**config.mk**
```make
export PLATFORM = ihp-sg13g2
export DESIGN_NAME = vram_arbiter_flat
export DESIGN_NICKNAME = d
export VERILOG_FILES = /design/src/rtl/vram_pkg.sv /design/src/rtl/vram_arbiter_if.sv /design/src/rtl/vram_fifo.sv /design/src/rtl/vram_arbiter.sv /design/src/flat_wrapper.sv
export SDC_FILE = /design/constraint.sdc
export NUM_CORES = 1
export LEC_CHECK = 0
export BUFFER_PORTS_ARGS = -buffer_cell sg13g2_buf_2
export CAP_MARGIN = 25
export CORE_ASPECT_RATIO = 0.75
export CORE_MARGIN = 25
export CORE_UTILIZATION = 64
export CTS_CLUSTER_SIZE = 4
export DETAILED_ROUTE_END_ITERATION = 12
export PLACE_DENSITY = 0.95
export REMOVE_ABC_BUFFERS = 1
export SLEW_MARGIN = 25
export SYNTH_ARGS = -nofsm -noshare
export SYNTH_HDL_FRONTEND = slang
export SYNTH_SLANG_ARGS = --single-unit
```
**constraint.sdc**
```tcl
create_clock -name i_clk -period 3.55 [get_ports i_clk]
set_input_delay 0.1775 -clock i_clk [delete_from_list [all_inputs] [get_ports i_clk]]
set_output_delay 0.1775 -clock i_clk [all_outputs]
set_load 0.1 [all_outputs]
```
**src/rtl/vram_pkg.sv**
```systemverilog
// Shared types for the video RAM arbiter: grant and return-tag encodings,
// plus the width helper for FIFO occupancy counters.
package vram_pkg;

  typedef enum logic [1:0] {
    GNT_IDLE = 2'd0,
    GNT_VID  = 2'd1,
    GNT_CPU  = 2'd2
  } grant_e;

  typedef enum logic [1:0] {
    TAG_NONE = 2'd0,
    TAG_VID  = 2'd1,
    TAG_CPU  = 2'd2
  } tag_e;

  // Occupancy runs 0..depth inclusive, so it needs one value more than a pointer.
  function automatic int level_width(input int depth);
    return $clog2(depth + 1);
  endfunction

endpackage

```
**src/rtl/vram_arbiter_if.sv**
```systemverilog
// Bus bundle between the arbiter, its CPU/video clients and the frame-buffer RAM.
// The slave modport is the arbiter's view; master is the surrounding system.
interface vram_arbiter_if #(
  parameter int ADDR_WIDTH = 19,
  parameter int DATA_WIDTH = 9
);
  logic                  i_frame_start;
  logic                  i_vid_pop;
  logic [DATA_WIDTH-1:0] o_vid_data;
  logic                  o_vid_empty;
  logic                  o_underflow;
  logic                  i_cpu_valid;
  logic                  o_cpu_ready;
  logic                  i_cpu_we;
  logic [ADDR_WIDTH-1:0] i_cpu_addr;
  logic [DATA_WIDTH-1:0] i_cpu_wdata;
  logic                  o_cpu_rvalid;
  logic [DATA_WIDTH-1:0] o_cpu_rdata;
  logic                  o_ram_en;
  logic                  o_ram_we;
  logic [ADDR_WIDTH-1:0] o_ram_addr;
  logic [DATA_WIDTH-1:0] o_ram_wdata;
  logic [DATA_WIDTH-1:0] i_ram_rdata;

  modport slave (
    input  i_frame_start, i_vid_pop, i_cpu_valid, i_cpu_we, i_cpu_addr,
           i_cpu_wdata, i_ram_rdata,
    output o_vid_data, o_vid_empty, o_underflow, o_cpu_ready, o_cpu_rvalid,
           o_cpu_rdata, o_ram_en, o_ram_we, o_ram_addr, o_ram_wdata
  );

  modport master (
    output i_frame_start, i_vid_pop, i_cpu_valid, i_cpu_we, i_cpu_addr,
           i_cpu_wdata, i_ram_rdata,
    input  o_vid_data, o_vid_empty, o_underflow, o_cpu_ready, o_cpu_rvalid,
           o_cpu_rdata, o_ram_en, o_ram_we, o_ram_addr, o_ram_wdata
  );
endinterface

```
**src/rtl/vram_fifo.sv**
```systemverilog
// Prefetch FIFO with flush and a registered head word. The head register holds
// the oldest entry; mem_q holds the entries behind it.
module vram_fifo
  import vram_pkg::*;
#(
  parameter int DEPTH = 16,
  parameter int WIDTH = 9,
  parameter int CNT_W = level_width(DEPTH)
) (
  input  logic             i_clk,
  input  logic             i_reset,
  input  logic             i_flush,
  input  logic             i_push,
  input  logic [WIDTH-1:0] i_wdata,
  input  logic             i_pop,
  output logic [WIDTH-1:0] o_rdata,
  output logic             o_empty,
  output logic [CNT_W-1:0] o_count
);
  localparam int PTR_W = $clog2(DEPTH);

  logic [WIDTH-1:0] mem_q [DEPTH];
  logic [WIDTH-1:0] head_q, head_d;
  logic [CNT_W-1:0] count_q, count_d;
  logic [PTR_W-1:0] rd_ptr_q, rd_ptr_d, wr_ptr_q, wr_ptr_d;
  logic             mem_we;
  logic             pop_ok;

  // NOTE: every signal gets a default before any branch, so no path leaves one unassigned and no latch is inferred.
  always_comb begin
    head_d   = head_q;
    count_d  = count_q;
    rd_ptr_d = rd_ptr_q;
    wr_ptr_d = wr_ptr_q;
    mem_we   = 1'b0;
    pop_ok   = 1'b0;
    if (i_flush) begin
      count_d  = '0;
      rd_ptr_d = '0;
      wr_ptr_d = '0;
    end else begin
      pop_ok = i_pop && (count_q != '0);
      // A push into an empty (or emptying) FIFO goes straight to the head.
      if (i_push && ((count_q == '0) || ((count_q == CNT_W'(1)) && pop_ok))) begin
        head_d = i_wdata;
      end else if (i_push) begin
        mem_we   = 1'b1;
        wr_ptr_d = wr_ptr_q + PTR_W'(1);
      end
      if (pop_ok && (count_q > CNT_W'(1))) begin
        head_d   = mem_q[rd_ptr_q];
        rd_ptr_d = rd_ptr_q + PTR_W'(1);
      end
      count_d = count_q + CNT_W'(i_push) - CNT_W'(pop_ok);
    end
  end

  // NOTE: state uses non-blocking assignments so all flops update together from pre-edge values.
  always_ff @(posedge i_clk) begin
    if (!i_reset) begin
      head_q   <= '0;
      count_q  <= '0;
      rd_ptr_q <= '0;
      wr_ptr_q <= '0;
    end else begin
      head_q   <= head_d;
      count_q  <= count_d;
      rd_ptr_q <= rd_ptr_d;
      wr_ptr_q <= wr_ptr_d;
    end
  end

  // NOTE: storage is not reset; count and pointers alone define which words are valid.
  always_ff @(posedge i_clk) begin
    if (mem_we) mem_q[wr_ptr_q] <= i_wdata;
  end

  assign o_rdata = head_q;
  assign o_empty = (count_q == '0);
  assign o_count = count_q;

endmodule

```
**src/rtl/vram_arbiter.sv**
```systemverilog
// Shares a single-port video RAM between a sequential scan-out prefetch and
// CPU reads/writes; video wins outright only when its buffer runs low.
module vram_arbiter
  import vram_pkg::*;
#(
  parameter int ADDR_WIDTH  = 19,
  parameter int DATA_WIDTH  = 9,
  parameter int FB_BASE     = 0,
  parameter int FRAME_WORDS = 307200,
  parameter int FIFO_DEPTH  = 16,
  parameter int LOW_WATER   = 4
) (
  input logic           i_clk,
  input logic           i_reset,
  vram_arbiter_if.slave bus
);
  localparam int LVL_W = level_width(FIFO_DEPTH);
  localparam int REM_W = $clog2(FRAME_WORDS + 1);

  grant_e                grant;
  tag_e                  tag_q, tag_d;
  logic [ADDR_WIDTH-1:0] fetch_addr_q, fetch_addr_d;
  logic [REM_W-1:0]      remaining_q, remaining_d;
  logic                  underflow_q, underflow_d;
  logic [LVL_W-1:0]      fifo_count;
  logic [LVL_W-1:0]      level;
  logic                  vid_left, vid_room, fifo_empty;

  vram_fifo #(.DEPTH(FIFO_DEPTH), .WIDTH(DATA_WIDTH), .CNT_W(LVL_W)) u_fifo (
    .i_clk   (i_clk),
    .i_reset (i_reset),
    .i_flush (bus.i_frame_start),
    .i_push  ((tag_q == TAG_VID) && !bus.i_frame_start),
    .i_wdata (bus.i_ram_rdata),
    .i_pop   (bus.i_vid_pop),
    .o_rdata (bus.o_vid_data),
    .o_empty (fifo_empty),
    .o_count (fifo_count)
  );

  // The in-flight video read is counted so a push can never overflow.
  assign level    = fifo_count + LVL_W'(tag_q == TAG_VID);
  assign vid_left = (remaining_q != '0);
  assign vid_room = (level < LVL_W'(FIFO_DEPTH));

  always_comb begin
    grant        = GNT_IDLE;
    tag_d        = TAG_NONE;
    fetch_addr_d = fetch_addr_q;
    remaining_d  = remaining_q;
    underflow_d  = underflow_q;

    if (bus.i_frame_start)                                grant = GNT_IDLE;
    else if (vid_left && (level < LVL_W'(LOW_WATER)))     grant = GNT_VID;
    else if (bus.i_cpu_valid)                             grant = GNT_CPU;
    else if (vid_left && vid_room)                        grant = GNT_VID;

    if (grant == GNT_VID) begin
      tag_d        = TAG_VID;
      fetch_addr_d = fetch_addr_q + ADDR_WIDTH'(1);
      remaining_d  = remaining_q - REM_W'(1);
    end else if ((grant == GNT_CPU) && !bus.i_cpu_we) begin
      tag_d = TAG_CPU;
    end

    if (bus.i_frame_start) begin
      fetch_addr_d = ADDR_WIDTH'(FB_BASE);
      remaining_d  = REM_W'(FRAME_WORDS);
      underflow_d  = 1'b0;
    end else if (bus.i_vid_pop && fifo_empty) begin
      underflow_d = 1'b1;
    end
  end

  always_ff @(posedge i_clk) begin
    if (!i_reset) begin
      tag_q        <= TAG_NONE;
      fetch_addr_q <= ADDR_WIDTH'(FB_BASE);
      remaining_q  <= '0;
      underflow_q  <= 1'b0;
    end else begin
      tag_q        <= tag_d;
      fetch_addr_q <= fetch_addr_d;
      remaining_q  <= remaining_d;
      underflow_q  <= underflow_d;
    end
  end

  assign bus.o_cpu_ready  = (grant == GNT_CPU);
  assign bus.o_ram_en     = (grant != GNT_IDLE);
  assign bus.o_ram_we     = (grant == GNT_CPU) && bus.i_cpu_we;
  assign bus.o_ram_addr   = (grant == GNT_VID) ? fetch_addr_q :
                            (grant == GNT_CPU) ? bus.i_cpu_addr : '0;
  assign bus.o_ram_wdata  = (grant == GNT_CPU) ? bus.i_cpu_wdata : '0;
  assign bus.o_cpu_rvalid = (tag_q == TAG_CPU);
  assign bus.o_cpu_rdata  = (tag_q == TAG_CPU) ? bus.i_ram_rdata : '0;
  assign bus.o_vid_empty  = fifo_empty;
  assign bus.o_underflow  = underflow_q;

endmodule

```
**src/flat_wrapper.sv**
```systemverilog
// flat-port wrapper written by rule: the top's interface ports become plain ports
module vram_arbiter_flat import vram_pkg::*;
#(
  parameter int ADDR_WIDTH  = 19,
  parameter int DATA_WIDTH  = 9,
  parameter int FB_BASE     = 0,
  parameter int FRAME_WORDS = 307200,
  parameter int FIFO_DEPTH  = 16,
  parameter int LOW_WATER   = 4
)
  (i_clk, i_reset, bus_i_frame_start, bus_i_vid_pop, bus_i_cpu_valid, bus_i_cpu_we, bus_i_cpu_addr, bus_i_cpu_wdata, bus_i_ram_rdata, bus_o_vid_data, bus_o_vid_empty, bus_o_underflow, bus_o_cpu_ready, bus_o_cpu_rvalid, bus_o_cpu_rdata, bus_o_ram_en, bus_o_ram_we, bus_o_ram_addr, bus_o_ram_wdata);
  vram_arbiter_if #(.ADDR_WIDTH(ADDR_WIDTH), .DATA_WIDTH(DATA_WIDTH)) bus_i ();
  input logic i_clk;
  input logic i_reset;
  input wire logic [$bits(bus_i.i_frame_start)-1:0] bus_i_frame_start;
  input wire logic [$bits(bus_i.i_vid_pop)-1:0] bus_i_vid_pop;
  input wire logic [$bits(bus_i.i_cpu_valid)-1:0] bus_i_cpu_valid;
  input wire logic [$bits(bus_i.i_cpu_we)-1:0] bus_i_cpu_we;
  input wire logic [$bits(bus_i.i_cpu_addr)-1:0] bus_i_cpu_addr;
  input wire logic [$bits(bus_i.i_cpu_wdata)-1:0] bus_i_cpu_wdata;
  input wire logic [$bits(bus_i.i_ram_rdata)-1:0] bus_i_ram_rdata;
  output wire logic [$bits(bus_i.o_vid_data)-1:0] bus_o_vid_data;
  output wire logic [$bits(bus_i.o_vid_empty)-1:0] bus_o_vid_empty;
  output wire logic [$bits(bus_i.o_underflow)-1:0] bus_o_underflow;
  output wire logic [$bits(bus_i.o_cpu_ready)-1:0] bus_o_cpu_ready;
  output wire logic [$bits(bus_i.o_cpu_rvalid)-1:0] bus_o_cpu_rvalid;
  output wire logic [$bits(bus_i.o_cpu_rdata)-1:0] bus_o_cpu_rdata;
  output wire logic [$bits(bus_i.o_ram_en)-1:0] bus_o_ram_en;
  output wire logic [$bits(bus_i.o_ram_we)-1:0] bus_o_ram_we;
  output wire logic [$bits(bus_i.o_ram_addr)-1:0] bus_o_ram_addr;
  output wire logic [$bits(bus_i.o_ram_wdata)-1:0] bus_o_ram_wdata;
  assign bus_i.i_frame_start = bus_i_frame_start;
  assign bus_i.i_vid_pop = bus_i_vid_pop;
  assign bus_i.i_cpu_valid = bus_i_cpu_valid;
  assign bus_i.i_cpu_we = bus_i_cpu_we;
  assign bus_i.i_cpu_addr = bus_i_cpu_addr;
  assign bus_i.i_cpu_wdata = bus_i_cpu_wdata;
  assign bus_i.i_ram_rdata = bus_i_ram_rdata;
  assign bus_o_vid_data = bus_i.o_vid_data;
  assign bus_o_vid_empty = bus_i.o_vid_empty;
  assign bus_o_underflow = bus_i.o_underflow;
  assign bus_o_cpu_ready = bus_i.o_cpu_ready;
  assign bus_o_cpu_rvalid = bus_i.o_cpu_rvalid;
  assign bus_o_cpu_rdata = bus_i.o_cpu_rdata;
  assign bus_o_ram_en = bus_i.o_ram_en;
  assign bus_o_ram_we = bus_i.o_ram_we;
  assign bus_o_ram_addr = bus_i.o_ram_addr;
  assign bus_o_ram_wdata = bus_i.o_ram_wdata;
  vram_arbiter #(.ADDR_WIDTH(ADDR_WIDTH), .DATA_WIDTH(DATA_WIDTH), .FB_BASE(FB_BASE), .FRAME_WORDS(FRAME_WORDS), .FIFO_DEPTH(FIFO_DEPTH), .LOW_WATER(LOW_WATER)) u_core (.i_clk(i_clk), .i_reset(i_reset), .bus(bus_i));
endmodule
```
# ---- Word-level counts from Yosys, hierarchy flattened
# Memories as Yosys holds them, arrays and structs flattened. A register that Yosys moved wholly into a read port is not among the register bits.
# Index checks and enable logic that the tools add are counted.
# Widths: inputs -> output; s select.
dict set report totals {
  register_bits 63
  ramBits 144
  out_inout_bits 52
  n_memories 1
}
dict set report op_classes {
  addsub 7
  order_cmp 3
  n_eq_ne 5
  muxes 21
  bitwise_logic 3
  n_reduce_logical 23
}
# name words width read_ports rd_ports_with_merged_regs wr line_no
set memory_table {}
lappend memory_table {u_core.u_fifo.mem_q 16 9 1 1 1 vram_fifo.sv:22} ;# logic [WIDTH-1:0] mem_q [DEPTH];
# cell n
set op_table {}
lappend op_table {{$mux 19} 4}
lappend op_table {{$mux 9} 4}
lappend op_table {{$add 19x1->19 const B} 1}
lappend op_table {{$reduce_bool 19->1} 1}
lappend op_table {{$sub 19x1->19 const B} 1}
lappend op_table {{$add 5x1->5} 2}
lappend op_table {{$logic_and 1x1->1} 10}
lappend op_table {{$add 4x1->4 const B} 2}
lappend op_table {{$mux 2} 4}
lappend op_table {{$mux 4} 2}
lappend op_table {{$mux 1} 7}
lappend op_table {{$reduce_bool 2->1} 3}
lappend op_table {{$eq 5x1->1 const B} 1}
lappend op_table {{$gt 5x1->1 const B} 1}
lappend op_table {{$logic_not 5->1} 1}
lappend op_table {{$lt 5x3->1 const B} 1}
lappend op_table {{$lt 5x5->1 const B} 1}
lappend op_table {{$reduce_bool 5->1} 1}
lappend op_table {{$sub 5x1->5} 1}
lappend op_table {{$eq 2x1->1 const B} 2}
lappend op_table {{$eq 2x2->1 const B} 2}
lappend op_table {{$reduce_and 2->1} 2}
lappend op_table {{$reduce_or 2->1} 2}
lappend op_table {{$not 1->1} 3}
lappend op_table {{2 further kinds} 3}

# ---- Depth between registers and ports, before layout
# Gate-level depths: netlist of the first run.
dict set report logic_depth {
  depth_word 12
  mapped_depth 11
  mapped_depth_nobuf 6
}

# ---- By module
# A second synthesis of the first run with hierarchy kept.
dict set report unflattened {
  hier_cells 959
  area_unflattened_um2 20027.0
}
# module instances cells_each area_per_inst_um2 seq_area_each_um2
set modules_own_cells {}
lappend modules_own_cells {vram_fifo 1 599 14870.5 8328.1}
lappend modules_own_cells {vram_arbiter 1 360 5156.5 2008.5}

# ---- Least setup slack after synthesis of the first run
# No wires, ideal clock.
dict set report synth_timing {
  path_kind {reg2out}
  from {reg u_core.remaining_q[10]}
  to {out bus_o_ram_addr[10]}
  t_arrival_ns 1.790
  t_required_ns 3.372
  setup_slack_ns 1.583
  path_stages_with_launch 9
  n_path_buf 3
  cell_sequence {dfrbpq_1 > buf_8 > nor4_2 > nand4_1 > nor3_1 > o21ai_1 > buf_4 > buf_4 > o21ai_1}
}
dict set report synth_between {
  elab_chain_cells 9
  word_cells_on_any_way 11
  cone_classes {eq/ne (2); mux (6); reduce/logical (3)}
}
# element line_no
set synth_rtl {}
lappend synth_rtl {{start: declaration} vram_arbiter.sv:23} ;# logic [REM_W-1:0] remaining_q, remaining_d;
lappend synth_rtl {{start signal: assignment} vram_arbiter.sv:84} ;# remaining_q <= remaining_d;
lappend synth_rtl {{$reduce_bool 19->1 *} vram_arbiter.sv:43} ;# assign vid_left = (remaining_q != '0);
lappend synth_rtl {{$logic_and 1x1->1} vram_arbiter.sv:56} ;# else if (vid_left && vid_room) grant = GNT_VID;
lappend synth_rtl {{$mux 1} vram_arbiter.sv:56}
lappend synth_rtl {{$mux 2} vram_arbiter.sv:55} ;# else if (bus.i_cpu_valid) grant = GNT_CPU;
lappend synth_rtl {{$mux 2 *} vram_arbiter.sv:54} ;# else if (vid_left && (level < LVL_W'(LOW_WATER))) grant = GNT_VID;
lappend synth_rtl {{$mux 2 *} vram_arbiter.sv:53} ;# if (bus.i_frame_start) grant = GNT_IDLE;
lappend synth_rtl {{$eq 2x2->1} vram_arbiter.sv:93} ;# (grant == GNT_CPU) ? bus.i_cpu_addr : '0;
lappend synth_rtl {{$mux 19} vram_arbiter.sv:93}
lappend synth_rtl {{$mux 19 *} vram_arbiter.sv:92} ;# assign bus.o_ram_addr = (grant == GNT_VID) ? fetch_addr_q :
lappend synth_rtl {{end: declaration} flat_wrapper.sv:30} ;# output wire logic [$bits(bus_i.o_ram_addr)-1:0] bus_o_ram_addr;
# Every way passes the cells marked *; elsewhere a longest branch is shown, timed or not.

# ---- Worst setup path in the final report of the first run
dict set report layout_timing {
  from {reg u_core.tag_q[1]}
  to {out bus_o_ram_addr[4]}
}
dict set report layout_between {
  elab_chain_cells 11
  word_cells_on_any_way 14
  cone_classes {add/sub (1); order compare (2); eq/ne (3); mux (6); reduce/logical (2)}
}
# element line_no
set layout_rtl {}
lappend layout_rtl {{start: declaration} vram_arbiter.sv:21} ;# tag_e tag_q, tag_d;
lappend layout_rtl {{start signal: assignment} vram_arbiter.sv:82} ;# tag_q <= tag_d;
lappend layout_rtl {{$eq 2x1->1 *} vram_arbiter.sv:42} ;# assign level = fifo_count + LVL_W'(tag_q == TAG_VID);
lappend layout_rtl {{$add 5x1->5 *} vram_arbiter.sv:42}
lappend layout_rtl {{$lt 5x5->1} vram_arbiter.sv:44} ;# assign vid_room = (level < LVL_W'(FIFO_DEPTH));
lappend layout_rtl {{$logic_and 1x1->1} vram_arbiter.sv:56}
lappend layout_rtl {{$mux 1} vram_arbiter.sv:56}
lappend layout_rtl {{$mux 2} vram_arbiter.sv:55}
lappend layout_rtl {{$mux 2 *} vram_arbiter.sv:54}
lappend layout_rtl {{$mux 2 *} vram_arbiter.sv:53}
lappend layout_rtl {{$eq 2x2->1} vram_arbiter.sv:93}
lappend layout_rtl {{$mux 19} vram_arbiter.sv:93}
lappend layout_rtl {{$mux 19 *} vram_arbiter.sv:92}
# Marked as above.

==> results.py, run 1 <==
metrics = {
    "logic_synthesis": {
        "synth_cell_types": 38,
        "syn_area_um2": 19330,
        "synth-seq-cells": 211,
        "yosysSeqAreaShare_pct": 53.49,
        "synth_warnings": 1,
        "syn_area_per_cell_um2": 21.07,
        "synth_cells": 917,
    },
    "sta": {
        "period_minus_slack_ns": 2.890,
        "hold_viol_final": 0,
        "worst_pin_slew_ns": 0.9701,
        "fin_setup_tns_ns": 0,
        "rsz0062_at_grt": "false",
        "min_period_over_period_pct": 81.41,
        "fmax_mhz": 346.0,
        "drv_fanout": 0,
        "finalMaxSlewViolations": 0,
        "worst_slack_ns": 0.6600,
        "max_slew_margin_pct": 61.31,
        "setup_violations": 0,
        "fin_skew_ns": 0.01437,
    },
    "worst_setup_path": {
        "endpoint_kind": "output pin",
        "arrival_ns": 2.71,
        "r2r_end": "u_core.u_fifo.mem_q[0][7]",
        "r2r-start": "u_core.tag_q[1]",
        "r2r_slack_ns": 1.24,
        "critPathKind": "flip-flop to output pin",
        "startpoint_type": "flip-flop",
        "cp.required_ns": 3.37,
        "startpoint": "u_core.tag_q[1]",
        "rr_worst_depth": 7,
        "crit_fanout": 8,
        "critPathCapture": "bus_o_ram_addr[4]",
    },
    "placement": {
        "dp.cells": 1212,
        "post_dp_cell_area_um2": 21350,
        "dpl.hpwl_mm": 28.93,
        "gp_congestion": 0.5016,
        "place_ws_ns": 1.209,
        "port_buffers": 94,
    },
    "outcome": {
        "status": "finished, final reports clean",
    },
    "global_route": {
        "grt_max_degree": 9,
        "first_global_vias": 8883,
        "grt_pass1_wl_mm": 71.17,
        "grt_use_total_pct": 12.54,
        "overflow": 0,
        "antenna_found_initial": 0,
    },
    "finish": {
        "mostFrequentLayoutCells": "211 x dfrbpq_1, 211 x tiehi, 146 x mux2_1",
        "utilization_pct": 81.69,
        "nFillCells": 838,
        "n_antenna_cell": 0,
        "design_area_um2": 24100,
        "syn2layout_area_growth_pct": 24.73,
        "drive_gt1_share_pct": 13.69,
        "fin_nets": 1319,
        "instances_no_fill": 1278,
    },
    "die": {
        "pin_count": 95,
        "taps": 0,
        "die_area_um2": 50250,
        "coreArea_um2": 29510,
        "core.rowCount": 39,
        "die_h_um": 200.5,
        "initial_utilization_pct": 65.49,
        "die_x_um": 250.7,
    },
    "detailed_routing": {
        "wl_per_cell_um": 37.52,
        "via_per_inst": 7.036,
        "final_antenna_net_count": 0,
        "finalWirelength_mm": 47.95,
        "vias": 8992,
        "drt_iter0_drc": 873,
        "dr.pass1.iters": 5,
        "drc": 0,
    },
    "clock_network": {
        "ctsRootBufferMaster": "buf_8",
        "cts_sinks": 211,
        "cts.htree.levels": 3,
        "cts_setup_buffers": 0,
        "cts_made_buffers": 62,
        "hold_buffers": 0,
        "clockBufferDepth": 3,
        "clk_latency_ns": 0.33,
        "cts_tree": "done",
        "cts.repair.resized": 0,
        "path_clk_slew_ns": 0.02,
    },
    "job": {
        "maxCapViolCount": 0,
    },
    "power_and_ir_drop": {
        "p_per_area_nw_per_um2": 295.2,
        "peakVddDrop_uv": 3663,
        "p_leak_nw": 567.6,
    },
    "min_path": {
        "holdCritPathClass": "primary input to flip-flop",
    },
}
==> flip-flops by register name (all words and copies together) (netlist names), named ones only <==
signal,count
u_core.u_fifo.o_count,5
u_core.u_fifo.rd_ptr_q,4
u_core.u_fifo.mem_q,144
u_core.remaining_q,19
u_core.tag_q,2
u_core.u_fifo.o_rdata,9
u_core.fetch_addr_q,19
u_core.u_fifo.wr_ptr_q,4
u_core.bus.o_underflow,1
==> cells by family after synthesis <==
| logic type | synth area share (%) |
|---|---|
| buf+inv | 5.962 |
| simple gates | 11.75 |
| compound gates | 6.007 |
| mux | 20.81 |
| other cells | 0.03756 |
| xor+xnor | 1.953 |
| flops | 53.49 |
==> worst min path at each step <==
stage	startpoint	endpoint	cells after the start
after floorplan	i_reset	u_core.u_fifo.o_rdata[0]	2
after global placement	u_core.bus.o_underflow	u_core.bus.o_underflow	2
after detailed placement	u_core.bus.o_underflow	u_core.bus.o_underflow	2
after CTS	i_reset	u_core.u_fifo.o_rdata[4]	3
after global routing	i_reset	u_core.u_fifo.o_rdata[4]	3
final	i_reset	u_core.u_fifo.o_rdata[4]	3
==> final cells by class <==
cell class,instances,area [um2],share of cell area (%)
Clock buffer,65,2752,11.42
Clock inverter,1,5.443,0.02258
Timing Repair Buffer,172,1419,5.886
Sequential cell,211,10340,42.88
Inverter,41,230.4,0.9560
Tie cell,211,1531,6.353
Multi-Input combinational cell,577,7829,32.48
==> cells in the mapped netlist, drive strengths merged <==
| cell | count | area (um2) |
|---|---|---|
| a21o | 4 | 50.80 |
| a21oi | 34 | 308.4 |
| o21ai | 74 | 671.3 |
| xor2 | 15 | 217.7 |
| nand3b | 2 | 25.40 |
| buf | 87 | 921.7 |
| mux2 | 146 | 2649 |
| dfrbpq | 211 | 10340 |
| and2 | 25 | 226.8 |
| nor4 | 8 | 108.9 |
| nor2b | 5 | 45.36 |
| nand3 | 14 | 127.0 |
| mux4 | 36 | 1372 |
| or4 | 4 | 59.88 |
| nor2 | 54 | 399.2 |
| and3 | 2 | 25.40 |
| nand2 | 36 | 268.5 |
| a22oi | 12 | 130.2 |
| nand2b | 30 | 277.6 |
| nor3 | 23 | 244.9 |
| or2 | 13 | 119.8 |
| or3 | 14 | 177.8 |
| inv | 41 | 230.4 |
| xnor2 | 11 | 159.7 |
| tiehi | 1 | 7.258 |
| nand4 | 15 | 163.3 |
==> critical path, stage by stage, from the launching register on <==
cell	delay, ns
dfrbpq_1	0.17
nand2b_2	0.13
buf_1	0.14
nor3_2	0.17
xnor2_1	0.36
and3_1	0.29
buf_1	0.18
buf_1	0.22
buf_1	0.23
nand2_1	0.12
o21ai_1	0.10
buf_2	0.27
==> routing by layer <==
| layer | global-route usage, % | wire length, um | up-vias |
|---|---|---|---|
| Metal5 | 0.1040 | 380 | - |
| Metal4 | 2.176 | 5087 | 35 |
| Metal3 | 17.15 | 18250 | 726 |
| Metal2 | 32.70 | 24230 | 4305 |
| Metal1 | - | - | 3926 |
==> stage by stage <==
stage	total power (W)	hold slack [ns]
finish	0.007116	0.07525
global route	0.007226	0.04781
CTS	0.007077	0.04929
detailed placement	0.003662	0.2840
global placement	0.003648	0.2703
floorplan	0.003553	0.2674
==> report_power, final <==
group | switching [W] | internal (W)
logic | 0.000259 | 0.000107
registers | 0.0000294 | 0.00329
clock network | 0.000980 | 0.00245
Power figures use the tool's default switching activity.
==> run 2: changes to the inputs <==
--- a/config.mk
+++ b/config.mk
@@ -5,14 +5,15 @@
 export SDC_FILE = /design/constraint.sdc
 export NUM_CORES = 1
 export LEC_CHECK = 0
+export ABC_AREA = 1
 export BUFFER_PORTS_ARGS = -buffer_cell sg13g2_buf_2
 export CAP_MARGIN = 25
 export CORE_ASPECT_RATIO = 0.75
 export CORE_MARGIN = 25
-export CORE_UTILIZATION = 64
+export CORE_UTILIZATION = 54
 export CTS_CLUSTER_SIZE = 4
 export DETAILED_ROUTE_END_ITERATION = 12
-export PLACE_DENSITY = 0.95
+export PLACE_DENSITY = 0.85
 export REMOVE_ABC_BUFFERS = 1
 export SLEW_MARGIN = 25
 export SYNTH_ARGS = -nofsm -noshare
==> constraint.sdc (replaced) <==
create_clock -name i_clk -period 2.42 [get_ports i_clk]
set_input_delay 0.121 -clock i_clk [delete_from_list [all_inputs] [get_ports i_clk]]
set_output_delay 0.121 -clock i_clk [all_outputs]
set_load 0.1 [all_outputs]
==> run 2 against run 1 <==
Effect of this change:
- clock power is 45% higher
- via count up 8.5%
- area after synthesis is 2.4% higher
- combinational power grew to 4.9 times the previous value
- power grew 67%
- flip-flop and latch count unchanged
- final cell count rose by 32%
- die area up 16%
- critical path type unchanged
- largest power group is now sequential cells
==> results.py, run 2 <==
metrics = {
    "worst_setup_path": {
        "r2r-start": "u_core.remaining_q[0]",
        "rr_worst_depth": 12,
        "startpoint_type": "flip-flop",
        "critPathKind": "flip-flop to output pin",
        "arrival_ns": 2.14,
        "r2r_slack_ns": 0.56,
        "endpoint_kind": "output pin",
        "cp.required_ns": 2.30,
        "r2r_end": "u_core.fetch_addr_q[13]",
        "crit_fanout": 8,
    },
    "detailed_routing": {
        "wl_per_cell_um": 24.87,
        "via_per_inst": 5.772,
        "vias": 9760,
        "final_antenna_net_count": 0,
        "drt_iter0_drc": 447,
        "dr.pass1.iters": 5,
        "drc": 0,
        "finalWirelength_mm": 42.06,
    },
    "min_path": {
        "holdCritPathClass": "primary input to flip-flop",
        "min_to": "u_core.bus.o_underflow",
        "min_from": "bus_i_vid_pop",
        "min_path_cells": 3,
    },
    "logic_synthesis": {
        "synth_cells": 1292,
        "yosysSeqAreaShare_pct": 52.24,
        "syn_area_per_cell_um2": 15.32,
        "synth_area_leaders": "dfrbpq_1 52%, o21ai_1 9.3%, nand2_1 8.0%, nand3_1 5.0%, a21oi_1 4.4%",
        "syn_area_um2": 19790,
        "netlist.area_leader.share_pct": 52.24,
        "yosys.area.top_type": "dfrbpq_1",
        "dominantRegCellSynth": "dfrbpq_1",
        "synth_most_common_cell": "nand2_1",
        "synth_cell_types": 34,
        "synth-seq-cells": 211,
        "yosys-top-cells-count": "219 x nand2_1, 211 x dfrbpq_1, 203 x o21ai_1, 109 x nand3_1",
        "synth_warnings": 1,
    },
    "finish": {
        "regMostFlops": "u_core.u_fifo.mem_q",
        "drive_gt1_share_pct": 13.31,
        "reg_top3": "u_core.u_fifo.mem_q (144), u_core.fetch_addr_q (19), u_core.remaining_q (19)",
        "mostFrequentLayoutCell": "nand2_1",
        "syn2layout_area_growth_pct": 25.47,
        "fin_nets": 1732,
        "mostFrequentLayoutCells": "219 x nand2_1, 211 x dfrbpq_1, 211 x tiehi",
        "design_area_um2": 24830,
        "n_antenna_cell": 0,
        "nFillCells": 1573,
        "largest_reg_flops": 144,
    },
    "sta": {
        "max_slew_margin_pct": 79.52,
        "hold_viol_final": 0,
        "finalMaxSlewViolations": 0,
        "drv_fanout": 0,
        "setup_violations": 0,
        "rsz0062_at_grt": "true",
        "min_period_over_period_pct": 93.34,
        "worst_pin_slew_ns": 0.5134,
        "fin_skew_ns": 0.004663,
        "period_minus_slack_ns": 2.259,
        "fmax_mhz": 442.7,
        "fin_setup_tns_ns": 0,
    },
    "global_route": {
        "grt_pass1_wl_mm": 64.81,
        "overflow": 0,
        "antenna_found_initial": 0,
        "grt_use_total_pct": 9.346,
        "grt_max_degree": 9,
        "first_global_vias": 9598,
    },
    "placement": {
        "dpl.hpwl_mm": 30.27,
        "port_buffers": 94,
        "post_dp_cell_area_um2": 21970,
        "gp_congestion": 0.4896,
    },
    "outcome": {
        "status": "finished, final reports clean",
    },
    "clock_network": {
        "cts_tree": "done",
        "cts_sinks": 211,
        "cts_made_buffers": 62,
        "clockBufferDepth": 3,
        "cts.htree.levels": 3,
        "ctsRootBufferMaster": "buf_8",
        "path_clk_slew_ns": 0.02,
        "clk_latency_ns": 0.32,
    },
    "power_and_ir_drop": {
        "internal-power_w": 0.009105,
        "sequentialPowerShare_pct": 43.1,
        "comb_power_share_pct": 15.0,
        "peakVddDrop_uv": 12520,
        "p_per_area_nw_per_um2": 479.0,
        "swShare_pct": 23.43,
        "pwr-share-clk_pct": 41.8,
        "switchingPower_w": 0.002786,
        "p_leak_nw": 872.7,
    },
    "die": {
        "core.rowCount": 43,
        "die_area_um2": 58490,
        "die_x_um": 271.0,
        "coreArea_um2": 35810,
        "pin_count": 95,
        "taps": 0,
        "initial_utilization_pct": 55.26,
        "die_h_um": 215.8,
    },
    "job": {
        "maxCapViolCount": 0,
    },
}
run 2: changes by cell type in the layout (fill, tap and decap cells not counted), moves of 36 or more:
cell and delta:
inv_1 +56, nand3_1 +95, buf_1 +36, a21oi_1 +61, o21ai_1 +129, mux2_1 -146
mux4_1 -36, nand2_1 +185, nand2b_1 +46
run 2: critical path: stages, from the launching register on:
cell	delay, ns
dfrbpq_1	0.20
nor2_2	0.10
nand2_2	0.10
nor3_2	0.14
nand4_1	0.20
nor3_2	0.20
inv_2	0.06
nand2_2	0.04
nand2_2	0.11
buf_1	0.17
buf_1	0.16
o21ai_1	0.12
buf_4	0.19
run 2: final cells by class:
| cell class | count | area [um2] | area share, % |
|---|---|---|---|
| Sequential cell | 211 | 10340 | 41.63 |
| Multi-Input combinational cell | 888 | 7813 | 31.47 |
| Clock buffer | 65 | 2752 | 11.09 |
| Timing Repair Buffer | 215 | 1822 | 7.337 |
| Tie cell | 211 | 1531 | 6.168 |
| Inverter | 100 | 567.9 | 2.287 |
| Clock inverter | 1 | 5.443 | 0.02192 |
run 2: what timing repair did:
action                                  in CTS  in global routing
resized for setup                            0                 10
hold buffers                                 2                  0
endpoints found under the setup margin       2                 13
cloned                                       0                  0
pin swaps                                    1                  1
setup buffers                                1                  1
endpoints found under the hold margin        2                  0
run 2: cell families (layout without fill, tap and decap cells):
group | count (synthesis) | in the layout | synth area share (%)
flip-flops | 211 | 211 | 52.24
AND/OR/NAND/NOR | 572 | 572 | 24.53
AO/OA/AOI/OAI | 306 | 306 | 14.22
other | 1 | 211 | 0.03668
XOR/XNOR | 10 | 10 | 0.7335
buffers and inverters | 192 | 381 | 8.243
run 2: power groups by stage:
stage	sequential, W	combinational (W)	clock [W]
floorplan	0.00528	0.00113	0
detailed placement	0.00516	0.00172	0
CTS	0.00512	0.00176	0.00497
global placement	0.00515	0.00168	0
global route	0.00514	0.00193	0.00513
finish	0.00513	0.00179	0.00498
run 2: how the worst max path moves through the flow:
| stage | startpoint | end | slack [ns] | depth (start not counted) |
|---|---|---|---|---|
| after detailed placement | u_core.remaining_q[0] | bus_o_ram_addr[13] | 0.38 | 12 |
| after CTS | u_core.remaining_q[0] | bus_o_ram_addr[13] | 0.09 | 12 |
| after floorplan | flip-flop | u_core.u_fifo.o_rdata[5] | 0.08 | 8 |
| after global routing | u_core.remaining_q[0] | bus_o_ram_addr[13] | -0.02 | 12 |
| final | u_core.remaining_q[0] | bus_o_ram_addr[13] | 0.16 | 12 |
| after global placement | u_core.remaining_q[0] | bus_o_ram_addr[13] | 0.49 | 12 |
run 2: metrics by stage:
stage | power [W] | cells | hold slack (ns) | setup WS [ns] | utilization [%]
final | 0.01189 | 1691 | 0.04394 | 0.1613 | 69.33
after global routing | 0.01220 | 1691 | 0.04015 | -0.01744 | 69.33
after CTS | 0.01185 | 1690 | 0.03082 | 0.08804 | 69.17
after detailed placement | 0.006879 | 1621 | 0.2611 | 0.3778 | 61.36
after global placement | 0.006833 | 1621 | 0.2688 | 0.4861 | 61.36
after floorplan | 0.006408 | 1410 | 0.1824 | 0.08065 | -
run 2: metal layers:
layer   share of wire [%]  global-route usage (%)  up-vias  wire length, um
Metal1                  -                       -     4992                -
Metal2                 54                   23.99     4470            22760
Metal3                 42                   14.40      296            17690
Metal4                3.8                 0.09792        2             1609
Metal5             0.0024                       0        -                1
==> run 3: changes to the inputs <==
--- a/config.mk
+++ b/config.mk
@@ -10,10 +10,10 @@
 export CAP_MARGIN = 25
 export CORE_ASPECT_RATIO = 0.75
 export CORE_MARGIN = 25
-export CORE_UTILIZATION = 54
+export CORE_UTILIZATION = 60
 export CTS_CLUSTER_SIZE = 4
 export DETAILED_ROUTE_END_ITERATION = 12
-export PLACE_DENSITY = 0.85
+export PLACE_DENSITY = 0.9
 export REMOVE_ABC_BUFFERS = 1
 export SLEW_MARGIN = 25
 export SYNTH_ARGS = -nofsm -noshare
==> constraint.sdc (replaced) <==
create_clock -name i_clk -period 2.55 [get_ports i_clk]
set_input_delay 0.1275 -clock i_clk [delete_from_list [all_inputs] [get_ports i_clk]]
set_output_delay 0.1275 -clock i_clk [all_outputs]
set_load 0.1 [all_outputs]
==> run 3 against run 2 <==
Effect of this change:
- clock-buffer cell count did not move
- worst hold slack improved by 0.0091 ns
- sequential share of layout area rose by 0.10 points
- first-iteration DRC count rose by 68%
- global-route usage rose by 1.2 points
- core utilization rose by 7.2 points
- register-to-register slack improved by 0.06 ns
- clock power fell by 5.4%
- critical path type unchanged
- critical endpoint is now bus_o_ram_addr[17]
- largest cell class unchanged
==> results.py, run 3 (same netlist as run 2, synthesis figures left out) <==
metrics = {
    "min_path": {
        "holdCritPathClass": "primary input to flip-flop",
        "min_from": "bus_i_vid_pop",
    },
    "finish": {
        "ff_latch_area_um2": 10340,
        "fin_nets": 1732,
        "regMostFlops": "u_core.u_fifo.mem_q",
        "n_antenna_cell": 0,
        "reg_top3": "u_core.u_fifo.mem_q (144), u_core.fetch_addr_q (19), u_core.remaining_q (19)",
        "mostFrequentLayoutCell": "nand2_1",
        "mostFrequentLayoutCells": "219 x nand2_1, 211 x dfrbpq_1, 211 x tiehi",
        "multiInputGateArea_um2": 7813,
        "syn2layout_area_growth_pct": 25.16,
        "nFillCells": 1290,
        "drive_gt1_share_pct": 13.19,
        "largest_reg_flops": 144,
        "instances_no_fill": 1691,
    },
    "clock_network": {
        "cts_sinks": 211,
        "cts_made_buffers": 62,
        "ctsRootBufferMaster": "buf_8",
        "cts_tree": "done",
        "cts.htree.levels": 3,
        "path_clk_slew_ns": 0.02,
        "cts.repair.resized": 0,
        "clockBufferDepth": 3,
        "clk_latency_ns": 0.32,
    },
    "detailed_routing": {
        "routedLengthmetal2_mm": 22.65,
        "drc": 0,
        "wl_per_cell_um": 25.81,
        "routed.top_layer": "Metal5",
        "drt_iter0_drc": 750,
        "wl_metal4_mm": 2.778,
        "vias": 10050,
        "dr.pass1.iters": 5,
        "via_per_inst": 5.943,
        "finalWirelength_mm": 43.65,
        "wl_metal3_mm": 18.16,
        "final_antenna_net_count": 0,
    },
    "sta": {
        "worst_pin_slew_ns": 0.5832,
        "finalMaxSlewViolations": 0,
        "min_period_over_period_pct": 88.76,
        "drv_fanout": 0,
        "fmax_mhz": 441.8,
        "fin_setup_tns_ns": 0,
        "rsz0062_at_grt": "false",
        "max_slew_margin_pct": 76.74,
        "hold_viol_final": 0,
        "setup_violations": 0,
        "period_minus_slack_ns": 2.263,
        "fin_skew_ns": 0.008687,
    },
    "die": {
        "pin_count": 95,
        "coreArea_um2": 32360,
        "core.rowCount": 41,
        "die_area_um2": 53830,
        "taps": 0,
        "die_x_um": 259.7,
        "initial_utilization_pct": 61.15,
        "die_h_um": 207.3,
    },
    "global_route": {
        "first_global_vias": 9904,
        "grt_max_degree": 9,
        "grt_use_total_pct": 10.50,
        "antenna_found_initial": 0,
        "grt_pass1_wl_mm": 67.39,
        "overflow": 0,
    },
    "worst_setup_path": {
        "crit_fanout": 8,
        "critPathKind": "flip-flop to output pin",
        "critPathCapture": "bus_o_ram_addr[17]",
        "startpoint_type": "flip-flop",
        "r2r_slack_ns": 0.62,
        "r2r_end": "u_core.fetch_addr_q[8]",
        "r2r-start": "u_core.remaining_q[0]",
        "rr_worst_depth": 13,
        "endpoint_kind": "output pin",
        "arrival_ns": 2.14,
        "cp.required_ns": 2.42,
        "startpoint": "u_core.remaining_q[0]",
    },
    "placement": {
        "dpl.hpwl_mm": 30.96,
        "gp_congestion": 0.4945,
        "dp.cells": 1621,
        "port_buffers": 94,
    },
    "power_and_ir_drop": {
        "peakVddDrop_uv": 19840,
        "p_leak_nw": 665.7,
        "p_per_area_nw_per_um2": 455.9,
    },
    "job": {
        "maxCapViolCount": 0,
    },
    "outcome": {
        "status": "finished, final reports clean",
    },
}
## run 3: changes by cell type in the layout (fill, tap and decap cells not counted)
cell / previous run / this run
buf_4: 9 / 1
buf_2: 89 / 96
buf_1: 114 / 116
buf_8: 10 / 9
## run 3: area by class of cell
| class | count | area share (%) |
|---|---|---|
| clock buffers | 65 | 11.11 |
| clock inverters | 1 | 0.02198 |
| inverters | 100 | 2.293 |
| multi-input cells | 888 | 31.55 |
| flip-flops and latches | 211 | 41.74 |
| tie cells | 211 | 6.183 |
| repair buffers | 215 | 7.106 |
## run 3: metal layers
layer | vias up | global-route usage [%]
Metal1 | 4989 | -
Metal2 | 4594 | 26.88
Metal3 | 456 | 15.93
Metal4 | 11 | 0.5881
Metal5 | - | 0
## run 3: worst min path at each step
stage | to | slack (ns) | cells past startpoint
2_1_floorplan | u_core.tag_q[1] | 0.19 | 1
3_3_place_gp | u_core.tag_q[1] | 0.27 | 2
3_5_place_dp | u_core.tag_q[1] | 0.27 | 2
4_1_cts | u_core.bus.o_underflow | 0.03 | 3
5_1_grt | u_core.u_fifo.mem_q[2][1] | 0.04 | 3
6_report | u_core.bus.o_underflow | 0.05 | 3
## run 3: stage by stage
stage / hold WS (ns) / utilization [%] / total power [W] / setup WS, ns / area [um2]
floorplan: 0.1889 / - / 0.006081 / 0.2107 / 20250
global placement: 0.2662 / 67.84 / 0.006470 / 0.6813 / 21950
detailed placement: 0.2660 / 67.84 / 0.006522 / 0.5926 / 21950
CTS: 0.03273 / 76.47 / 0.01126 / 0.1524 / 24740
global route: 0.03822 / 76.53 / 0.01157 / 0.1403 / 24770
finish: 0.05304 / 76.53 / 0.01129 / 0.2867 / 24770
## run 3: timing repair
item                       4_1_cts  5_1_grt
setup endpoints to repair        0        3
hold buffers                     2        0
setup buffers                    0        2
hold endpoints to repair         2        0
## run 3: where the power goes
group          switching [W]  total (W)  internal (W)
clock                0.00130    0.00471       0.00342
sequential         0.0000928    0.00486       0.00477
combinational        0.00127    0.00172      0.000447
total                0.00266     0.0113       0.00863
## run 3: critical path, cell delays in order, from the launching register on
cell and delay, ns:
dfrbpq_1 0.21, nor2_2 0.09, nand2_2 0.09, nor3_2 0.16, nand4_1 0.16, buf_4 0.12, nor3_2 0.15, inv_2 0.06
nand2_2 0.04, nand2_2 0.11, inv_8 0.04, buf_1 0.20, nand2_2 0.08, o21ai_1 0.06, buf_2 0.25
